===== src/rtl/mem_access_ctrl_pkg.sv =====
// Shared widths, funct3 codes, FSM states and the request-error rule for mem_access_ctrl.
// Optional feature macro: LSU_MISALIGN_TRAP_EN (defined: misaligned accesses trap; undefined: they are aligned down).
`ifndef ADDR_LEN
`define ADDR_LEN 32
`endif
`ifndef DATA_LEN
`define DATA_LEN 32
`endif
`define LSU_REQ_ERR(we, f3, lo) (mem_access_ctrl_pkg::req_err((we), (f3), (lo)))

package mem_access_ctrl_pkg;

  localparam logic [2:0] F3_B  = 3'b000;
  localparam logic [2:0] F3_H  = 3'b001;
  localparam logic [2:0] F3_W  = 3'b010;
  localparam logic [2:0] F3_BU = 3'b100;
  localparam logic [2:0] F3_HU = 3'b101;

  typedef enum logic [1:0] {
    ST_IDLE      = 2'd0,
    ST_LOAD_WAIT = 2'd1,
    ST_RMW_WAIT  = 2'd2,
    ST_WRITE     = 2'd3
  } state_t;

  function automatic logic f3_illegal(input logic we, input logic [2:0] f3);
    return (f3 == 3'b011) || (f3 == 3'b110) || (f3 == 3'b111) || (we && f3[2]);
  endfunction

  // sz is funct3[1:0]: 00 byte, 01 half, 10 word
  function automatic logic misaligned(input logic [1:0] sz, input logic [1:0] lo);
    case (sz)
      2'b01:   return lo[0];
      2'b10:   return |lo;
      default: return 1'b0;
    endcase
  endfunction

  function automatic logic req_err(input logic we, input logic [2:0] f3, input logic [1:0] lo);
`ifdef LSU_MISALIGN_TRAP_EN
    return f3_illegal(we, f3) || misaligned(f3[1:0], lo);
`else
    return f3_illegal(we, f3) || (misaligned(f3[1:0], lo) && 1'b0);
`endif
  endfunction

  // Natural alignment of the byte lane; only matters when misalignment does not trap.
  function automatic logic [1:0] align_lo(input logic [1:0] sz, input logic [1:0] lo);
    case (sz)
      2'b01:   return {lo[1], 1'b0};
      2'b10:   return 2'b00;
      default: return lo;
    endcase
  endfunction

endpackage


===== src/rtl/mem_access_ctrl_if.sv =====
// Pipeline-side request/response bundle of mem_access_ctrl.
interface mem_access_ctrl_if #(
  parameter int ADDR_W = 32,
  parameter int DATA_W = 32
);
  logic              req_valid_i;
  logic              req_ready_o;
  logic              req_we_i;
  logic [2:0]        req_funct3_i;
  logic [ADDR_W-1:0] req_addr_i;
  logic [DATA_W-1:0] req_wdata_i;
  logic              resp_valid_o;
  logic [DATA_W-1:0] resp_rdata_o;
  logic              resp_err_o;

  modport master (
    output req_valid_i, req_we_i, req_funct3_i, req_addr_i, req_wdata_i,
    input  req_ready_o, resp_valid_o, resp_rdata_o, resp_err_o
  );

  modport slave (
    input  req_valid_i, req_we_i, req_funct3_i, req_addr_i, req_wdata_i,
    output req_ready_o, resp_valid_o, resp_rdata_o, resp_err_o
  );
endinterface


===== src/rtl/mem_access_ctrl_lane_align.sv =====
// mem_lane_align: combinational lane extract/extend for loads and lane merge for SB/SH.
module mem_lane_align
  import mem_access_ctrl_pkg::*;
#(
  parameter int DATA_W = 32
) (
  input  logic [2:0]        i_funct3,
  input  logic [1:0]        i_lane,
  input  logic [DATA_W-1:0] i_word,
  input  logic [DATA_W-1:0] i_sdata,
  output logic [DATA_W-1:0] o_ldata,
  output logic [DATA_W-1:0] o_merged
);

  logic [7:0]  w_byte;
  logic [15:0] w_half;

  always_comb begin
    w_byte = i_word[{i_lane, 3'b000} +: 8];
    w_half = i_word[{i_lane[1], 4'b0000} +: 16];

    case (i_funct3)
      F3_B:    o_ldata = {{(DATA_W-8){w_byte[7]}}, w_byte};
      F3_BU:   o_ldata = {{(DATA_W-8){1'b0}}, w_byte};
      F3_H:    o_ldata = {{(DATA_W-16){w_half[15]}}, w_half};
      F3_HU:   o_ldata = {{(DATA_W-16){1'b0}}, w_half};
      default: o_ldata = i_word;
    endcase

    o_merged = i_word;
    case (i_funct3[1:0])
      2'b00:   o_merged[{i_lane, 3'b000} +: 8]      = i_sdata[7:0];
      2'b01:   o_merged[{i_lane[1], 4'b0000} +: 16] = i_sdata[15:0];
      default: o_merged = i_sdata;
    endcase
  end

endmodule


===== src/rtl/mem_access_ctrl.sv =====
// Load/store control ahead of visit_memory: word alignment, SB/SH read-modify-write, load extension.
// Optional feature macro: LSU_MISALIGN_TRAP_EN (see package).
module mem_access_ctrl
  import mem_access_ctrl_pkg::*;
#(
  parameter int ADDR_W = `ADDR_LEN,
  parameter int DATA_W = `DATA_LEN
) (
  input  logic              clk,
  input  logic              rst,
  mem_access_ctrl_if.slave  bus,
  output logic              mem_wen_o,
  output logic [ADDR_W-1:0] mem_waddr_o,
  output logic [DATA_W-1:0] mem_wdata_o,
  output logic [ADDR_W-1:0] mem_raddr_o,
  input  logic [DATA_W-1:0] mem_rdata_i
);

  state_t            r_state;
  logic              r_ready;
  logic              r_resp_valid;
  logic              r_resp_err;
  logic [DATA_W-1:0] r_resp_rdata;
  logic              r_wen;
  logic [ADDR_W-1:0] r_waddr;
  logic [DATA_W-1:0] r_wdata;

  logic [2:0]        r_f3;
  logic [ADDR_W-1:0] r_addr;
  logic [1:0]        r_lane;
  logic [DATA_W-1:0] r_sdata;

  logic              w_accept;
  logic              w_err;
  logic [ADDR_W-1:0] w_req_word;
  logic [DATA_W-1:0] w_ldata;
  logic [DATA_W-1:0] w_merged;

  assign w_accept   = bus.req_valid_i & r_ready;
  assign w_err      = `LSU_REQ_ERR(bus.req_we_i, bus.req_funct3_i, bus.req_addr_i[1:0]);
  assign w_req_word = {bus.req_addr_i[ADDR_W-1:2], 2'b00};

  // Read address is live from the request in IDLE so the word arrives during the wait state.
  assign mem_raddr_o = (r_state == ST_IDLE) ? w_req_word : r_addr;

  assign bus.req_ready_o  = r_ready;
  assign bus.resp_valid_o = r_resp_valid;
  assign bus.resp_err_o   = r_resp_err;
  assign bus.resp_rdata_o = r_resp_rdata;
  assign mem_wen_o        = r_wen;
  assign mem_waddr_o      = r_waddr;
  assign mem_wdata_o      = r_wdata;

  mem_lane_align #(.DATA_W(DATA_W)) u_lane (
    .i_funct3 (r_f3),
    .i_lane   (r_lane),
    .i_word   (mem_rdata_i),
    .i_sdata  (r_sdata),
    .o_ldata  (w_ldata),
    .o_merged (w_merged)
  );

  always_ff @(posedge clk) begin
    if (w_accept) begin
      r_f3    <= bus.req_funct3_i;
      r_addr  <= w_req_word;
      r_lane  <= align_lo(bus.req_funct3_i[1:0], bus.req_addr_i[1:0]);
      r_sdata <= bus.req_wdata_i;
    end
  end

  always_ff @(posedge clk or posedge rst) begin
    if (rst) begin
      r_state      <= ST_IDLE;
      r_ready      <= 1'b1;
      r_resp_valid <= 1'b0;
      r_resp_err   <= 1'b0;
      r_resp_rdata <= '0;
      r_wen        <= 1'b0;
      r_waddr      <= '0;
      r_wdata      <= '0;
    end else begin
      r_resp_valid <= 1'b0;
      r_resp_err   <= 1'b0;
      case (r_state)
        ST_IDLE: begin
          if (w_accept) begin
            if (w_err) begin
              r_resp_valid <= 1'b1;
              r_resp_err   <= 1'b1;
              r_resp_rdata <= '0;
            end else if (!bus.req_we_i) begin
              r_state <= ST_LOAD_WAIT;
              r_ready <= 1'b0;
            end else if (bus.req_funct3_i[1:0] == 2'b10) begin
              r_state <= ST_WRITE;
              r_ready <= 1'b0;
              r_wen   <= 1'b1;
              r_waddr <= w_req_word;
              r_wdata <= bus.req_wdata_i;
            end else begin
              r_state <= ST_RMW_WAIT;
              r_ready <= 1'b0;
            end
          end
        end
        ST_LOAD_WAIT: begin
          r_resp_valid <= 1'b1;
          r_resp_rdata <= w_ldata;
          r_state      <= ST_IDLE;
          r_ready      <= 1'b1;
        end
        ST_RMW_WAIT: begin
          r_wen   <= 1'b1;
          r_waddr <= r_addr;
          r_wdata <= w_merged;
          r_state <= ST_WRITE;
        end
        ST_WRITE: begin
          r_wen        <= 1'b0;
          r_resp_valid <= 1'b1;
          r_resp_rdata <= '0;
          r_state      <= ST_IDLE;
          r_ready      <= 1'b1;
        end
        default: begin
          r_state <= ST_IDLE;
          r_ready <= 1'b1;
        end
      endcase
    end
  end

endmodule


===== src/flat_wrapper.sv =====
// flat-port wrapper written by rule: the top's interface ports become plain ports
module mem_access_ctrl_flat import mem_access_ctrl_pkg::*;
#(
  parameter int ADDR_W = `ADDR_LEN,
  parameter int DATA_W = `DATA_LEN
)
  (clk, rst, mem_wen_o, mem_waddr_o, mem_wdata_o, mem_raddr_o, mem_rdata_i, bus_req_valid_i, bus_req_we_i, bus_req_funct3_i, bus_req_addr_i, bus_req_wdata_i, bus_req_ready_o, bus_resp_valid_o, bus_resp_rdata_o, bus_resp_err_o);
  mem_access_ctrl_if #(.ADDR_W(ADDR_W), .DATA_W(DATA_W)) bus_i ();
  input  logic clk;
  input  logic rst;
  output logic mem_wen_o;
  output logic [ADDR_W-1:0] mem_waddr_o;
  output logic [DATA_W-1:0] mem_wdata_o;
  output logic [ADDR_W-1:0] mem_raddr_o;
  input  logic [DATA_W-1:0] mem_rdata_i;
  input wire logic [$bits(bus_i.req_valid_i)-1:0] bus_req_valid_i;
  input wire logic [$bits(bus_i.req_we_i)-1:0] bus_req_we_i;
  input wire logic [$bits(bus_i.req_funct3_i)-1:0] bus_req_funct3_i;
  input wire logic [$bits(bus_i.req_addr_i)-1:0] bus_req_addr_i;
  input wire logic [$bits(bus_i.req_wdata_i)-1:0] bus_req_wdata_i;
  output wire logic [$bits(bus_i.req_ready_o)-1:0] bus_req_ready_o;
  output wire logic [$bits(bus_i.resp_valid_o)-1:0] bus_resp_valid_o;
  output wire logic [$bits(bus_i.resp_rdata_o)-1:0] bus_resp_rdata_o;
  output wire logic [$bits(bus_i.resp_err_o)-1:0] bus_resp_err_o;
  assign bus_i.req_valid_i = bus_req_valid_i;
  assign bus_i.req_we_i = bus_req_we_i;
  assign bus_i.req_funct3_i = bus_req_funct3_i;
  assign bus_i.req_addr_i = bus_req_addr_i;
  assign bus_i.req_wdata_i = bus_req_wdata_i;
  assign bus_req_ready_o = bus_i.req_ready_o;
  assign bus_resp_valid_o = bus_i.resp_valid_o;
  assign bus_resp_rdata_o = bus_i.resp_rdata_o;
  assign bus_resp_err_o = bus_i.resp_err_o;
  mem_access_ctrl #(.ADDR_W(ADDR_W), .DATA_W(DATA_W)) u_core (.clk(clk), .rst(rst), .bus(bus_i), .mem_wen_o(mem_wen_o), .mem_waddr_o(mem_waddr_o), .mem_wdata_o(mem_wdata_o), .mem_raddr_o(mem_raddr_o), .mem_rdata_i(mem_rdata_i));
endmodule

===== config.mk =====
export PLATFORM = ihp-sg13g2
export DESIGN_NAME = mem_access_ctrl_flat
export DESIGN_NICKNAME = d
export VERILOG_FILES = /design/src/rtl/mem_access_ctrl_pkg.sv /design/src/rtl/mem_access_ctrl_if.sv /design/src/rtl/mem_access_ctrl_lane_align.sv /design/src/rtl/mem_access_ctrl.sv /design/src/flat_wrapper.sv
export SDC_FILE = /design/constraint.sdc
export NUM_CORES = 1
export LEC_CHECK = 0
export ABC_CLOCK_PERIOD_IN_PS = 3000
export BUFFER_PORTS_ARGS = -buffer_cell sg13g2_buf_2
export CAP_MARGIN = 10
export CORE_ASPECT_RATIO = 0.5
export CORE_UTILIZATION = 50
export CTS_CLUSTER_SIZE = 5
export DETAILED_ROUTE_END_ITERATION = 8
export GPL_TIMING_DRIVEN = 0
export PLACE_DENSITY = 0.77
export SYNTH_ARGS = -nofsm -noshare
export SYNTH_HDL_FRONTEND = slang
export SYNTH_SLANG_ARGS = --single-unit

===== constraint.sdc =====
create_clock -name clk -period 3 [get_ports clk]
set_clock_uncertainty 0.2 [all_clocks]
set_input_delay 0.15 -clock clk [delete_from_list [all_inputs] [get_ports clk]]
set_output_delay 0.15 -clock clk [all_outputs]
set_load 0.01 [all_outputs]

Yosys cells after proc, flatten, opt, wreduce, memory -nomap -nowiden
Cells that the tools add are included.
Widths: inputs -> output; s select.
- register bits: 169
- latch bits: 0
- memory bits (writable): 0
- bits in read-only memories: 0
- input port bits: 103
- word-level logic and storage cells: 91
- memories: 0
- add/sub/neg operators: 2
- multipliers: 0
- div/mod/pow operators: 0
- order comparisons: 0
- eq/ne operators: 17
- shift operators: 6
- muxes and demuxes: 36
- bitwise logic cells: 1
- reduce and logical (&&, ||, !) cells: 17
- operator list (operator ; number):
    $mux 32 ; 11
    $pmux 32 s2 ; 3
    $pmux 32 s4 ; 1
    $pmux 32 s3 ; 1
    $bwmux 32 ; 2
    $shift 16x7->32 const A ; 1
    $shift 8x7->32 const A ; 1
    $shiftx 16x7->32 ; 1
    $shiftx 32x6->16 ; 1
    $shiftx 32x6->8 ; 1
    $shiftx 8x7->32 ; 1
    $neg 5->7 ; 2
    $eq 3x3->1 const B ; 4
    $mux 1 ; 10
    $reduce_and 5->1 ; 2
    $eq 2x1->1 const B ; 3
    $eq 2x2->1 const B ; 3
    $mux 2 ; 3
    $ne 2x2->1 const B ; 3
    $pmux 2 s3 ; 1
    $reduce_and 3->1 ; 2
    $reduce_bool 3->1 ; 2
    $logic_not 2->1 ; 2
    $ne 2x1->1 const B ; 2
    other kinds (12) ; 16

Longest topological paths before layout
Gate-level depths: netlist of the first run.
- depth after elaboration: 7
- depth in mapped cells: 9
- depth with buffers taken out: 5

Modules after synthesis
Synthesis of the first run repeated with hierarchy kept, for this count alone.
- cells, all modules: 931
- area, all modules: 16332.5 µm²
- modules (own cells, without submodules) (module ; times used ; cells each ; area an instance (µm²) ; seq. area each (µm²)):
    mem_access_ctrl ; 1 ; 707 ; 13817.9 ; 8181.1
    mem_lane_align ; 1 ; 224 ; 2514.6 ; 0.0

Worst setup path before layout of the first run
OpenSTA, ideal clock, no wires.
- path type: register to register
- start: register u_core.r_f3[0]
- end: register u_core.r_resp_rdata[16], in the netlist u_core.bus.resp_rdata_o[16]
- setup time: 0.118 ns
- arrival time: 0.979 ns
- data required time: 2.682 ns
- setup slack: 1.703 ns
- stages on the path, launching flop included: 10
- cell sequence: dfrbpq_1 > buf_16 > nor2_2 > nand3_1 > a21oi_2 > buf_8 > o21ai_1 > buf_4 > buf_16 > nand2_2
- cells in the longest elaborated chain, start to end: 3
- elaborated cells on any way between the ends: 6
- classes of those cells: eq/ne (3); mux (2); reduce/logical (1)
- ends and longest elaborated chain (element ; RTL line ; source):
    from (decl) ; mem_access_ctrl.sv:28 ; logic [2:0] r_f3;
    from (signal assigned) ; mem_access_ctrl.sv:65 ; r_f3 <= bus.req_funct3_i;
    $eq 3x3->1 (tied with other cells) ; mem_access_ctrl_lane_align.sv:22 ; case (i_funct3)
    $pmux 32 s4 (*) ; mem_access_ctrl_lane_align.sv:22 ;
    $pmux 32 s3 (*) ; mem_access_ctrl.sv:85 ; case (r_state)
    to (signal assigned) ; mem_access_ctrl.sv:109 ; r_resp_rdata <= w_ldata;
    to (decl) ; mem_access_ctrl.sv:23 ; logic [DATA_W-1:0] r_resp_rdata;
Every way passes the cells marked *; elsewhere a longest branch is shown, timed or not.
A chain may end at the register's enable or synchronous reset.

Worst setup path in the final report of the first run
- start: register u_core.r_f3[0]
- end: register u_core.r_resp_rdata[1], in the netlist u_core.bus.resp_rdata_o[1]
Same word-level chain as after synthesis.

==> results of run 1 <==
final timing paths:
kind | start | endpoint | slack, ns | depth (start not counted)
worst max-delay path | u_core.r_f3[0] | u_core.bus.resp_rdata_o[1] | 0.86 | 11
worst min-delay path | rst | u_core.bus.resp_rdata_o[22] | 0.03 | 3
worst min register to register | u_core.mem_waddr_o[30] | u_core.mem_waddr_o[30] | 0.08 | 2
worst max register to register | u_core.r_f3[0] | u_core.bus.resp_rdata_o[1] | 0.86 | 11
max in group asynchronous | rst | u_core.bus.resp_err_o | 1.92 | 5
min in group clk | u_core.mem_waddr_o[30] | u_core.mem_waddr_o[30] | 0.08 | 2
power by group through the flow:
stage | Combinational, mW | Clock, mW | Sequential, mW
after floorplan | 2.16 | 0 | 4.97
after global placement | 3.50 | 0 | 4.95
after detailed placement | 3.74 | 0 | 4.98
after CTS | 3.90 | 2.36 | 4.96
after global routing | 4.29 | 2.48 | 5.06
final | 3.96 | 2.37 | 4.98
registers in the layout, indices dropped and copies added, names as in the netlist:
signal,cells
u_core.r_f3,3
u_core.r_sdata,32
u_core.r_lane,2
u_core.bus.resp_rdata_o,32
u_core.r_state,2
u_core.bus.resp_err_o,1
u_core.bus.resp_valid_o,1
u_core.mem_wdata_o,32
u_core.r_addr,30
u_core.mem_waddr_o,30
u_core.bus.req_ready_o,1
u_core.mem_wen_o,1
final cells by class:
class | count | area [sq um] | area share (%)
inverters | 20 | 109 | 0.494
flip-flops and latches | 167 | 8180 | 37.1
multi-input cells | 582 | 6430 | 29.2
repair buffers | 416 | 4460 | 20.2
tie cells | 71 | 515 | 2.34
plain buffers | 78 | 791 | 3.59
clock inverters | 7 | 38.1 | 0.173
clock buffers | 49 | 1500 | 6.83
routing by layer:
| metal | vias up | global-route usage, % |
|---|---|---|
| Metal1 | 4123 | - |
| Metal5 | - | 0.0985 |
| Metal3 | 461 | 17.6 |
| Metal4 | 20 | 1.35 |
| Metal2 | 4089 | 33.6 |
metrics by stage:
| step | area (sq um) | util [%] | setup TNS, ns | instances | total power [mW] |
|---|---|---|---|---|---|
| after CTS | 22000 | 73.2 | 0 | 1390 | 11.2 |
| after global placement | 18100 | 60.2 | -5.19 | 1147 | 8.45 |
| after floorplan | 16000 | - | 0 | 918 | 7.13 |
| after detailed placement | 18600 | 62.0 | 0 | 1221 | 8.71 |
| after global routing | 22000 | 73.2 | 0 | 1390 | 11.8 |
| final | 22000 | 73.2 | 0 | 1390 | 11.3 |
what timing repair did:
item,in CTS,in global routing
hold buffers,113,0
setup buffers,0,0
endpoints found under the hold margin,165,0
cell families (layout without fill, tap and decap cells):
kind of cell	count (synthesis)	count (layout)
other cells	2	71
compound gates	194	194
simple gates	263	263
mux	125	125
flops	167	167
buf+inv	98	570
Yosys cell counts, types with 8 or more instances:
library cell  count  area share, %
dfrbpq_1        167             53
mux2_1          125             15
nand2_1         111            5.2
o21ai_1          96            5.6
a21oi_1          52            3.0
nand3_1          51            3.0
buf_1            40            1.9
and2_1           35            2.0
a22oi_1          27            1.9
buf_2            24            1.4
inv_1            20           0.70
a221oi_1         14            1.3
nand2b_1         11           0.64
buf_4            10           0.94
nand2_2          10           0.70
nor3_1           10           0.58
nand3b_1          8           0.65
critical path, delay by kind of cell (launching register included):
kind,cells,cell delay [ns]
DFF,1,0.20
buffers and inverters,6,0.97
and+or+nand+nor,4,0.53
AOI/OAI and AO/OA,1,0.12
==> out/results.txt, run 1 <==
status: complete, but fails checks
failing checks: max-fanout violations
Ys Warns: 1
Nets: 1488
worst endpoint data arrival time: 2.19 ns
CTS tree: built
slew margin rel.: 84.8%
number of global-route vias before repair: 8739
CTS max path bufs: 3
Synth Instances: 849
Final Cycle Share: 71.4%
WL Metal2: 24100 microns
CP Launch Type: register
pre-CTS setup slack: 1.02 ns
clock power share: 20.9%
DRC Markers: 0
VDD IR max: 13.0 mV
Flop pwr share: 44.0%
largest net degree at the start of global routing: 17
post-synthesis mux area share: 14.6%
H-Tree Depth: 5
post-synthesis simple-gate area fraction: 14.5%
area grow syn2layout: 41.9%
power share of the combinational group: 35.0%
clock buffer count from CTS: 49
crit-path cells: buf_16 -> buf_1 -> nor3_1 -> and2_1 -> buf_2 -> buf_1 -> and2_1 -> buf_2 -> a22oi_1 -> nand3_1 -> dlygate4sd3_1
Mapped Area: 15500 sq um
main combinational cell family by area after synthesis: multiplexers
xor-xnor portion of the synthesized cell area: 0%
# IOs: 235
Syn Area/Cell: 18.3 sq um
WL Metal3: 17200 microns
Final ANT Viol Nets: 0
endpoints failing hold: 0
final setup fails: 0
Ant. Diodes: 0
Post-CTS Resized: 0
gr usage total: 12.7%
max-fanout violation count: 1
fillers: 1236
total congestion overflow: 0
RSZ-0062 raised after global routing: false
wire per inst: 32.1 microns
maximum clock frequency: 467 MHz
NetSw: 3.31 mW
setup ws final: 0.858 ns
num tapcells: 0
DIE HEIGHT: 160 microns
Netlist cell types: 30
Metal4 WL: 3170 microns
share of cells above drive strength 1: 23.7%
post-synthesis sequential area ratio: 52.7%
top layer reached by signal wires: Metal5
drt total wl: 44600 microns
most frequent cells in the layout: buf_2, dfrbpq_1, mux2_1
final slew viol count: 0
CTS Root Buffer Type: buf_8
Pre-antenna DRT Iters: 5
Core Area: 30100 sq um
die area: 45400 sq um
PD cells: 514 nW/um^2
CP Class: reg -> reg
final hold slack: 0.0327 ns
Crit Path Max Fanout: 8
Final GP Congestion: 0.540
HP Class: in -> async
min cycle time layout: 2.14 ns
Initial DRC Count: 859
ys flop type: dfrbpq_1
P_leak: 711 nW
first-pass GRT wire length: 66700 microns
Detail Placement HPWL: 33300 microns
internal power: 8.00 mW
antenna violations before repair: 0
Setup crit end kind: register
Max Cap Viol: 0
row cnt: 32
Critical Path RT: 3.05 ns
Skew-Pair Late Insertion Delay: 0.37 ns
compound-cell area share of the yosys netlist: 12.3%
Sw Share: 29.3%
CP max stage delay: 0.37 ns
clock transition at the registers of the reported paths: 0.03 ns
Tightest Pin Transition: 0.382 ns
total clock sinks: 167
die width: 284 microns
Starting Density: 51.6%
DR vias/cell: 6.25
FF+latch count, synth: 167
commonest non-fill, non-tap cell in the layout: buf_2
PortBufs: 229
CP max stage cell: dlygate4sd3_1
vias post-DR: 8693
No activity file was read; power rests on OpenSTA's default activity.
==> inputs of run 2 (changes only) <==
--- a/config.mk
+++ b/config.mk
@@ -5,7 +5,7 @@
 export SDC_FILE = /design/constraint.sdc
 export NUM_CORES = 1
 export LEC_CHECK = 0
-export ABC_CLOCK_PERIOD_IN_PS = 3000
+export ABC_CLOCK_PERIOD_IN_PS = 2100
 export BUFFER_PORTS_ARGS = -buffer_cell sg13g2_buf_2
 export CAP_MARGIN = 10
 export CORE_ASPECT_RATIO = 0.5
==> constraint.sdc (replaced) <==
create_clock -name clk -period 2.1 [get_ports clk]
set_clock_uncertainty 0.2 [all_clocks]
set_input_delay 0.105 -clock clk [delete_from_list [all_inputs] [get_ports clk]]
set_output_delay 0.105 -clock clk [all_outputs]
set_load 0.01 [all_outputs]
==> run 2 against run 1 <==
The flow still finishes with violations (max-fanout violations). Via count is 0.43% higher. Sequential power is 43% higher. Register-to-register slack worse by 0.76 ns. Setup slack got worse by 0.76 ns. Die area unchanged. Sequential cell count unchanged. Core utilization did not move. Fmax grew 7.2%. Critical endpoint unchanged. Highest routed layer unchanged.
==> out/results.txt, run 2 (synthesis results as in run 1) <==
NetSw: 4.72 mW
Core Util, Final: 73.2%
failing checks: max-fanout violations
DP Cell Count: 1222
Initial DRC Count: 685
commonest non-fill, non-tap cell in the layout: buf_2
PD cells: 732 nW/um^2
final slew viol count: 0
clock buffer count from CTS: 49
DR vias/cell: 6.28
clock power share: 20.8%
Nets: 1488
row cnt: 32
RSZ-0062 raised after global routing: false
Flop pwr share: 44.1%
most used cell, CP: buf_2
largest net degree at the start of global routing: 17
Pre-antenna DRT Iters: 5
min cycle time layout: 2.00 ns
crit-path cells: buf_16 -> buf_1 -> nor3_1 -> and2_1 -> buf_2 -> buf_2 -> and2_1 -> buf_2 -> a22oi_1 -> dlygate4sd3_1 -> nand3_1
Starting Density: 51.6%
maximum clock frequency: 501 MHz
endpoints failing hold: 0
Metal4 WL: 3630 microns
Setup crit end kind: register
setup ws final: 0.102 ns
WL Metal3: 16900 microns
post-CTS setup buffers: 0
DRC Markers: 0
VDD IR max: 7.90 mV
Sw Share: 29.3%
pre-CTS setup slack: 0.130 ns
Crit Path Max Fanout: 8
most frequent cells in the layout: buf_2, dfrbpq_1, mux2_1
drt total wl: 44900 microns
die area: 45400 sq um
Tightest Pin Transition: 0.413 ns
Ant. Diodes: 0
die width: 284 microns
WL Metal2: 24200 microns
Finished Layout Cells: 1390
area grow syn2layout: 41.9%
CTS Root Buffer Type: buf_8
Critical Path RT: 2.14 ns
Core Area: 30100 sq um
status: complete, but fails checks
Final Cycle Share: 95.1%
CP max stage cell: dlygate4sd3_1
CTS max path bufs: 3
wire per inst: 32.3 microns
CP max stage delay: 0.41 ns
power share of the combinational group: 35.1%
PortBufs: 229
Final ANT Viol Nets: 0
area of the multi-input gates: 6430 sq um
max-fanout violation count: 1
total congestion overflow: 0
setup TNS: 0 ns
# IOs: 235
P_leak: 711 nW
H-Tree Depth: 5
Detail Placement HPWL: 33500 microns
share of cells above drive strength 1: 24.1%
total clock sinks: 167
Max Cap Viol: 0
HP Class: reg -> reg
Final GP Congestion: 0.544
first-pass GRT wire length: 67500 microns
slew margin rel.: 83.5%
gr usage total: 12.8%
Skew-Pair Late Insertion Delay: 0.37 ns
final setup fails: 0
internal power: 11.4 mW
top layer reached by signal wires: Metal5
CP Class: reg -> reg
num tapcells: 0
worst endpoint data arrival time: 2.04 ns
CP Launch Type: register
CTS tree: built
number of global-route vias before repair: 8727
DIE HEIGHT: 160 microns
fillers: 1239
clock transition at the registers of the reported paths: 0.03 ns
vias post-DR: 8730
antenna violations before repair: 0
Storage cell area: 8180 sq um
-- run 2: path summary, 6_finish.rpt --
| check | slack [ns] | end | startpoint | cells after the start |
|---|---|---|---|---|
| worst min register to register | 0.08 | u_core.mem_waddr_o[25] | u_core.mem_waddr_o[25] | 2 |
| min in group asynchronous | 0.35 | u_core.mem_wdata_o[7] | rst | 4 |
| worst max register to register | 0.10 | u_core.bus.resp_rdata_o[1] | u_core.r_f3[0] | 11 |
| worst max-delay path | 0.10 | u_core.bus.resp_rdata_o[1] | u_core.r_f3[0] | 11 |
| worst min-delay path | 0.08 | u_core.mem_waddr_o[25] | u_core.mem_waddr_o[25] | 2 |
| max in group asynchronous | 0.70 | u_core.bus.resp_rdata_o[20] | rst | 6 |
-- run 2: per-layer routing --
| layer | global-route usage, % | vias to the layer above |
|---|---|---|
| Metal1 | - | 4114 |
| Metal2 | 34.6 | 4071 |
| Metal3 | 17.4 | 515 |
| Metal4 | 1.11 | 30 |
| Metal5 | 0.0455 | - |
-- run 2: cell type report --
cell class / instances / share of cell area, %
Sequential cell: 167 / 37.1
Tie cell: 71 / 2.34
Timing Repair Buffer: 416 / 20.2
Multi-Input combinational cell: 582 / 29.2
Clock buffer: 49 / 6.83
Inverter: 20 / 0.502
Clock inverter: 7 / 0.173
Buffer: 78 / 3.59
-- run 2: power groups by stage --
stage	Sequential, mW	Clock [mW]	Combinational, mW
6_report	7.11	3.36	5.66
5_1_grt	7.22	3.51	6.12
4_1_cts	7.08	3.35	5.54
3_5_place_dp	7.11	0	5.34
3_3_place_gp	7.06	0	4.99
2_1_floorplan	7.09	0	3.08
-- run 2: critical path, delay by kind of cell (launching register included) --
family	cells	cell delay, ns
AO/OA/AOI/OAI	1	0.09
buffers and inverters	6	0.97
AND/OR/NAND/NOR	4	0.44
flip-flops	1	0.20
-- run 2: metrics by stage --
step,area (sq um),total power [mW],hold slack [ns]
3_5_place_dp,18600,12.5,0.0761
6_report,22000,16.1,0.0817
4_1_cts,22000,16.0,0.0813
3_3_place_gp,18100,12.1,0.0714
2_1_floorplan,16000,10.2,0.000567
5_1_grt,22000,16.9,0.0798
-- run 2: repair_timing --
item | 4_1_cts | 5_1_grt
gates resized for setup | 0 | 4
hold buffers | 112 | 0
endpoints found under the hold margin | 167 | 0
endpoints found under the setup margin | 0 | 12
==> inputs of run 3 (changes only) <==
--- a/config.mk
+++ b/config.mk
@@ -5,7 +5,7 @@
 export SDC_FILE = /design/constraint.sdc
 export NUM_CORES = 1
 export LEC_CHECK = 0
-export ABC_CLOCK_PERIOD_IN_PS = 2100
+export ABC_CLOCK_PERIOD_IN_PS = 2400
 export BUFFER_PORTS_ARGS = -buffer_cell sg13g2_buf_2
 export CAP_MARGIN = 10
 export CORE_ASPECT_RATIO = 0.5
==> constraint.sdc (replaced) <==
create_clock -name clk -period 2.4 [get_ports clk]
set_clock_uncertainty 0.2 [all_clocks]
set_input_delay 0.24 -clock clk [delete_from_list [all_inputs] [get_ports clk]]
set_output_delay 0.24 -clock clk [all_outputs]
set_load 0.01 [all_outputs]
==> run 3 against run 2 <==
The flow still finishes with violations (max-fanout violations). Cell count is 0.50% lower. Clock power decreased by 12%. Non-clock buffer count is 7 lower. Core utilization shrank 0.38 points. Global-route usage shrank 0.14 points. First-iteration DRC count grew 13%. Sequential power down 12%. Hold slack worse by 0.0028 ns. Register-to-register slack gained 0.17 ns. Sequential share of layout area rose by 0.19 points. Design area is 0.52% lower. Largest cell class unchanged.
==> out/results.txt, run 3 (synthesis results as in run 1) <==
setup TNS: 0 ns
clock transition at the registers of the reported paths: 0.03 ns
setup ws final: 0.268 ns
gr usage total: 12.7%
power share of the combinational group: 34.9%
Critical Path RT: 2.45 ns
CP top delay family: buffers and inverters
worst endpoint data arrival time: 2.18 ns
GR peak layer: Metal2
Global Route Metal2 Usage: 33.3%
antenna violations before repair: 0
NetSw: 4.14 mW
Ant. Diodes: 0
flop2flop setup slack: 0.27 ns
final slew viol count: 0
Pre-antenna DRT Iters: 5
Flop pwr share: 44.1%
Crit Path Max Fanout: 8
CTS max path bufs: 3
reg-to-reg endpoint: u_core.bus.resp_rdata_o[1]
CP max stage delay: 0.37 ns
Final ANT Viol Nets: 0
WHS Path Cells: 2
P_leak: 717 nW
internal power: 9.98 mW
most frequent cells in the layout: buf_2, dfrbpq_1, mux2_1
pre-CTS setup slack: 0.421 ns
crit path from: u_core.r_f3[0]
Final Cycle Share: 88.8%
max-fanout violation count: 1
Crit path depth: 11
reg-to-reg critical path startpoint: u_core.r_f3[0]
Tightest Pin Transition: 0.393 ns
Skew-Pair Late Insertion Delay: 0.37 ns
CTS tree: built
first-pass GRT wire length: 66400 microns
CP Class: reg -> reg
worst path bufs/invs: 6
clock power share: 21.0%
PortBufs: 229
Sw Share: 29.3%
Final GP Congestion: 0.540
total clock sinks: 167
share of cells above drive strength 1: 23.9%
vias post-DR: 8678
commonest non-fill, non-tap cell in the layout: buf_2
CTS Root Buffer Type: buf_8
row cnt: 32
Metal4 Use GR: 1.58%
CP max stage cell: dlygate4sd3_1
Setup crit end kind: register
Setup crit end: u_core.bus.resp_rdata_o[1]
total power draw: 14.1 mW
status: complete, but fails checks
total congestion overflow: 0
Nets: 1481
die width: 284 microns
PD cells: 644 nW/um^2
Starting Density: 51.6%
VDD IR max: 16.2 mV
endpoints failing hold: 0
wire per inst: 32.2 microns
DR vias/cell: 6.27
CP Launch Type: register
die area: 45400 sq um
area grow syn2layout: 41.2%
clock buffer count from CTS: 49
Core Area: 30100 sq um
Max Cap Viol: 0
failing checks: max-fanout violations
DIE HEIGHT: 160 microns
maximum clock frequency: 469 MHz
number of global-route vias before repair: 8698
largest net degree at the start of global routing: 17
drt total wl: 44600 microns
worst reg2reg path depth: 11
DRC Markers: 0
RSZ-0062 raised after global routing: false
H-Tree Depth: 5
final setup fails: 0
Detail Placement HPWL: 33300 microns
num tapcells: 0
final hold slack: 0.0789 ns
min cycle time layout: 2.13 ns
Initial DRC Count: 777
crit-path cells: buf_16 -> buf_1 -> nor3_1 -> and2_1 -> buf_2 -> buf_1 -> and2_1 -> buf_2 -> a22oi_1 -> nand3_1 -> dlygate4sd3_1
HP Class: reg -> reg
# IOs: 235
slew margin rel.: 84.3%
Metal3 Usage GRT: 17.5%
-- run 3: changes by cell type in the layout (fill, tap and decap cells not counted) --
cell,previous run,this run
buf_1,111,114
buf_2,257,253
dlygate4sd3_1,112,106
inv_1,26,27
inv_2,1,0
-- run 3: power by group through the flow --
stage	clock (mW)	combinational, mW	sequential [mW]
2_1_floorplan	0	2.70	6.21
3_3_place_gp	0	4.38	6.18
3_5_place_dp	0	4.67	6.22
4_1_cts	2.95	4.85	6.20
5_1_grt	3.10	5.34	6.33
6_report	2.96	4.93	6.23
-- run 3: worst register-to-register path, stage by stage, from the launching register on --
cell           delay (ns)
dfrbpq_1             0.20
buf_16               0.09
buf_1                0.15
nor3_1               0.18
and2_1               0.13
buf_2                0.09
buf_1                0.17
and2_1               0.13
buf_2                0.11
a22oi_1              0.13
nand3_1              0.07
dlygate4sd3_1        0.37
-- run 3: worst min-delay path by stage --
| stage | from | slack [ns] | endpoint |
|---|---|---|---|
| 2_1_floorplan | u_core.mem_wdata_o[21] | 0.09 | u_core.mem_wdata_o[21] |
| 3_3_place_gp | u_core.mem_waddr_o[22] | 0.07 | u_core.mem_waddr_o[22] |
| 3_5_place_dp | u_core.mem_waddr_o[30] | 0.08 | u_core.mem_waddr_o[30] |
| 4_1_cts | u_core.mem_waddr_o[30] | 0.08 | u_core.mem_waddr_o[30] |
| 5_1_grt | u_core.mem_waddr_o[30] | 0.09 | u_core.mem_waddr_o[30] |
| 6_report | u_core.mem_waddr_o[30] | 0.08 | u_core.mem_waddr_o[30] |
-- run 3: timing repair --
| item | CTS | global route |
|---|---|---|
| hold buffers | 106 | 0 |
| gates resized for setup | 0 | 0 |
| endpoints found under the hold margin | 159 | 0 |
| setup buffers | 0 | 0 |
-- run 3: layout make-up --
type | count | area [sq um]
tie cells | 71 | 515
fillers | 1241 | 8160
flip-flops and latches | 167 | 8180
inverters | 20 | 109
repair buffers | 409 | 4350
plain buffers | 78 | 791
clock buffers | 49 | 1500
clock inverters | 7 | 38.1
multi-input cells | 582 | 6430
-- run 3: per-layer routing --
metal   wire length, microns  vias to the layer above
Metal1                     -                     4108
Metal2                 23600                     4043
Metal3                 17000                      497
Metal4                  3640                       30
Metal5                   317                        -
-- run 3: metrics by stage --
stage | utilization (%) | instances | instance area (sq um)
floorplan | - | 918 | 16000
global placement | 60.2 | 1147 | 18100
detailed placement | 62.0 | 1221 | 18600
CTS | 72.9 | 1383 | 21900
global route | 72.9 | 1383 | 21900
finish | 72.9 | 1383 | 21900
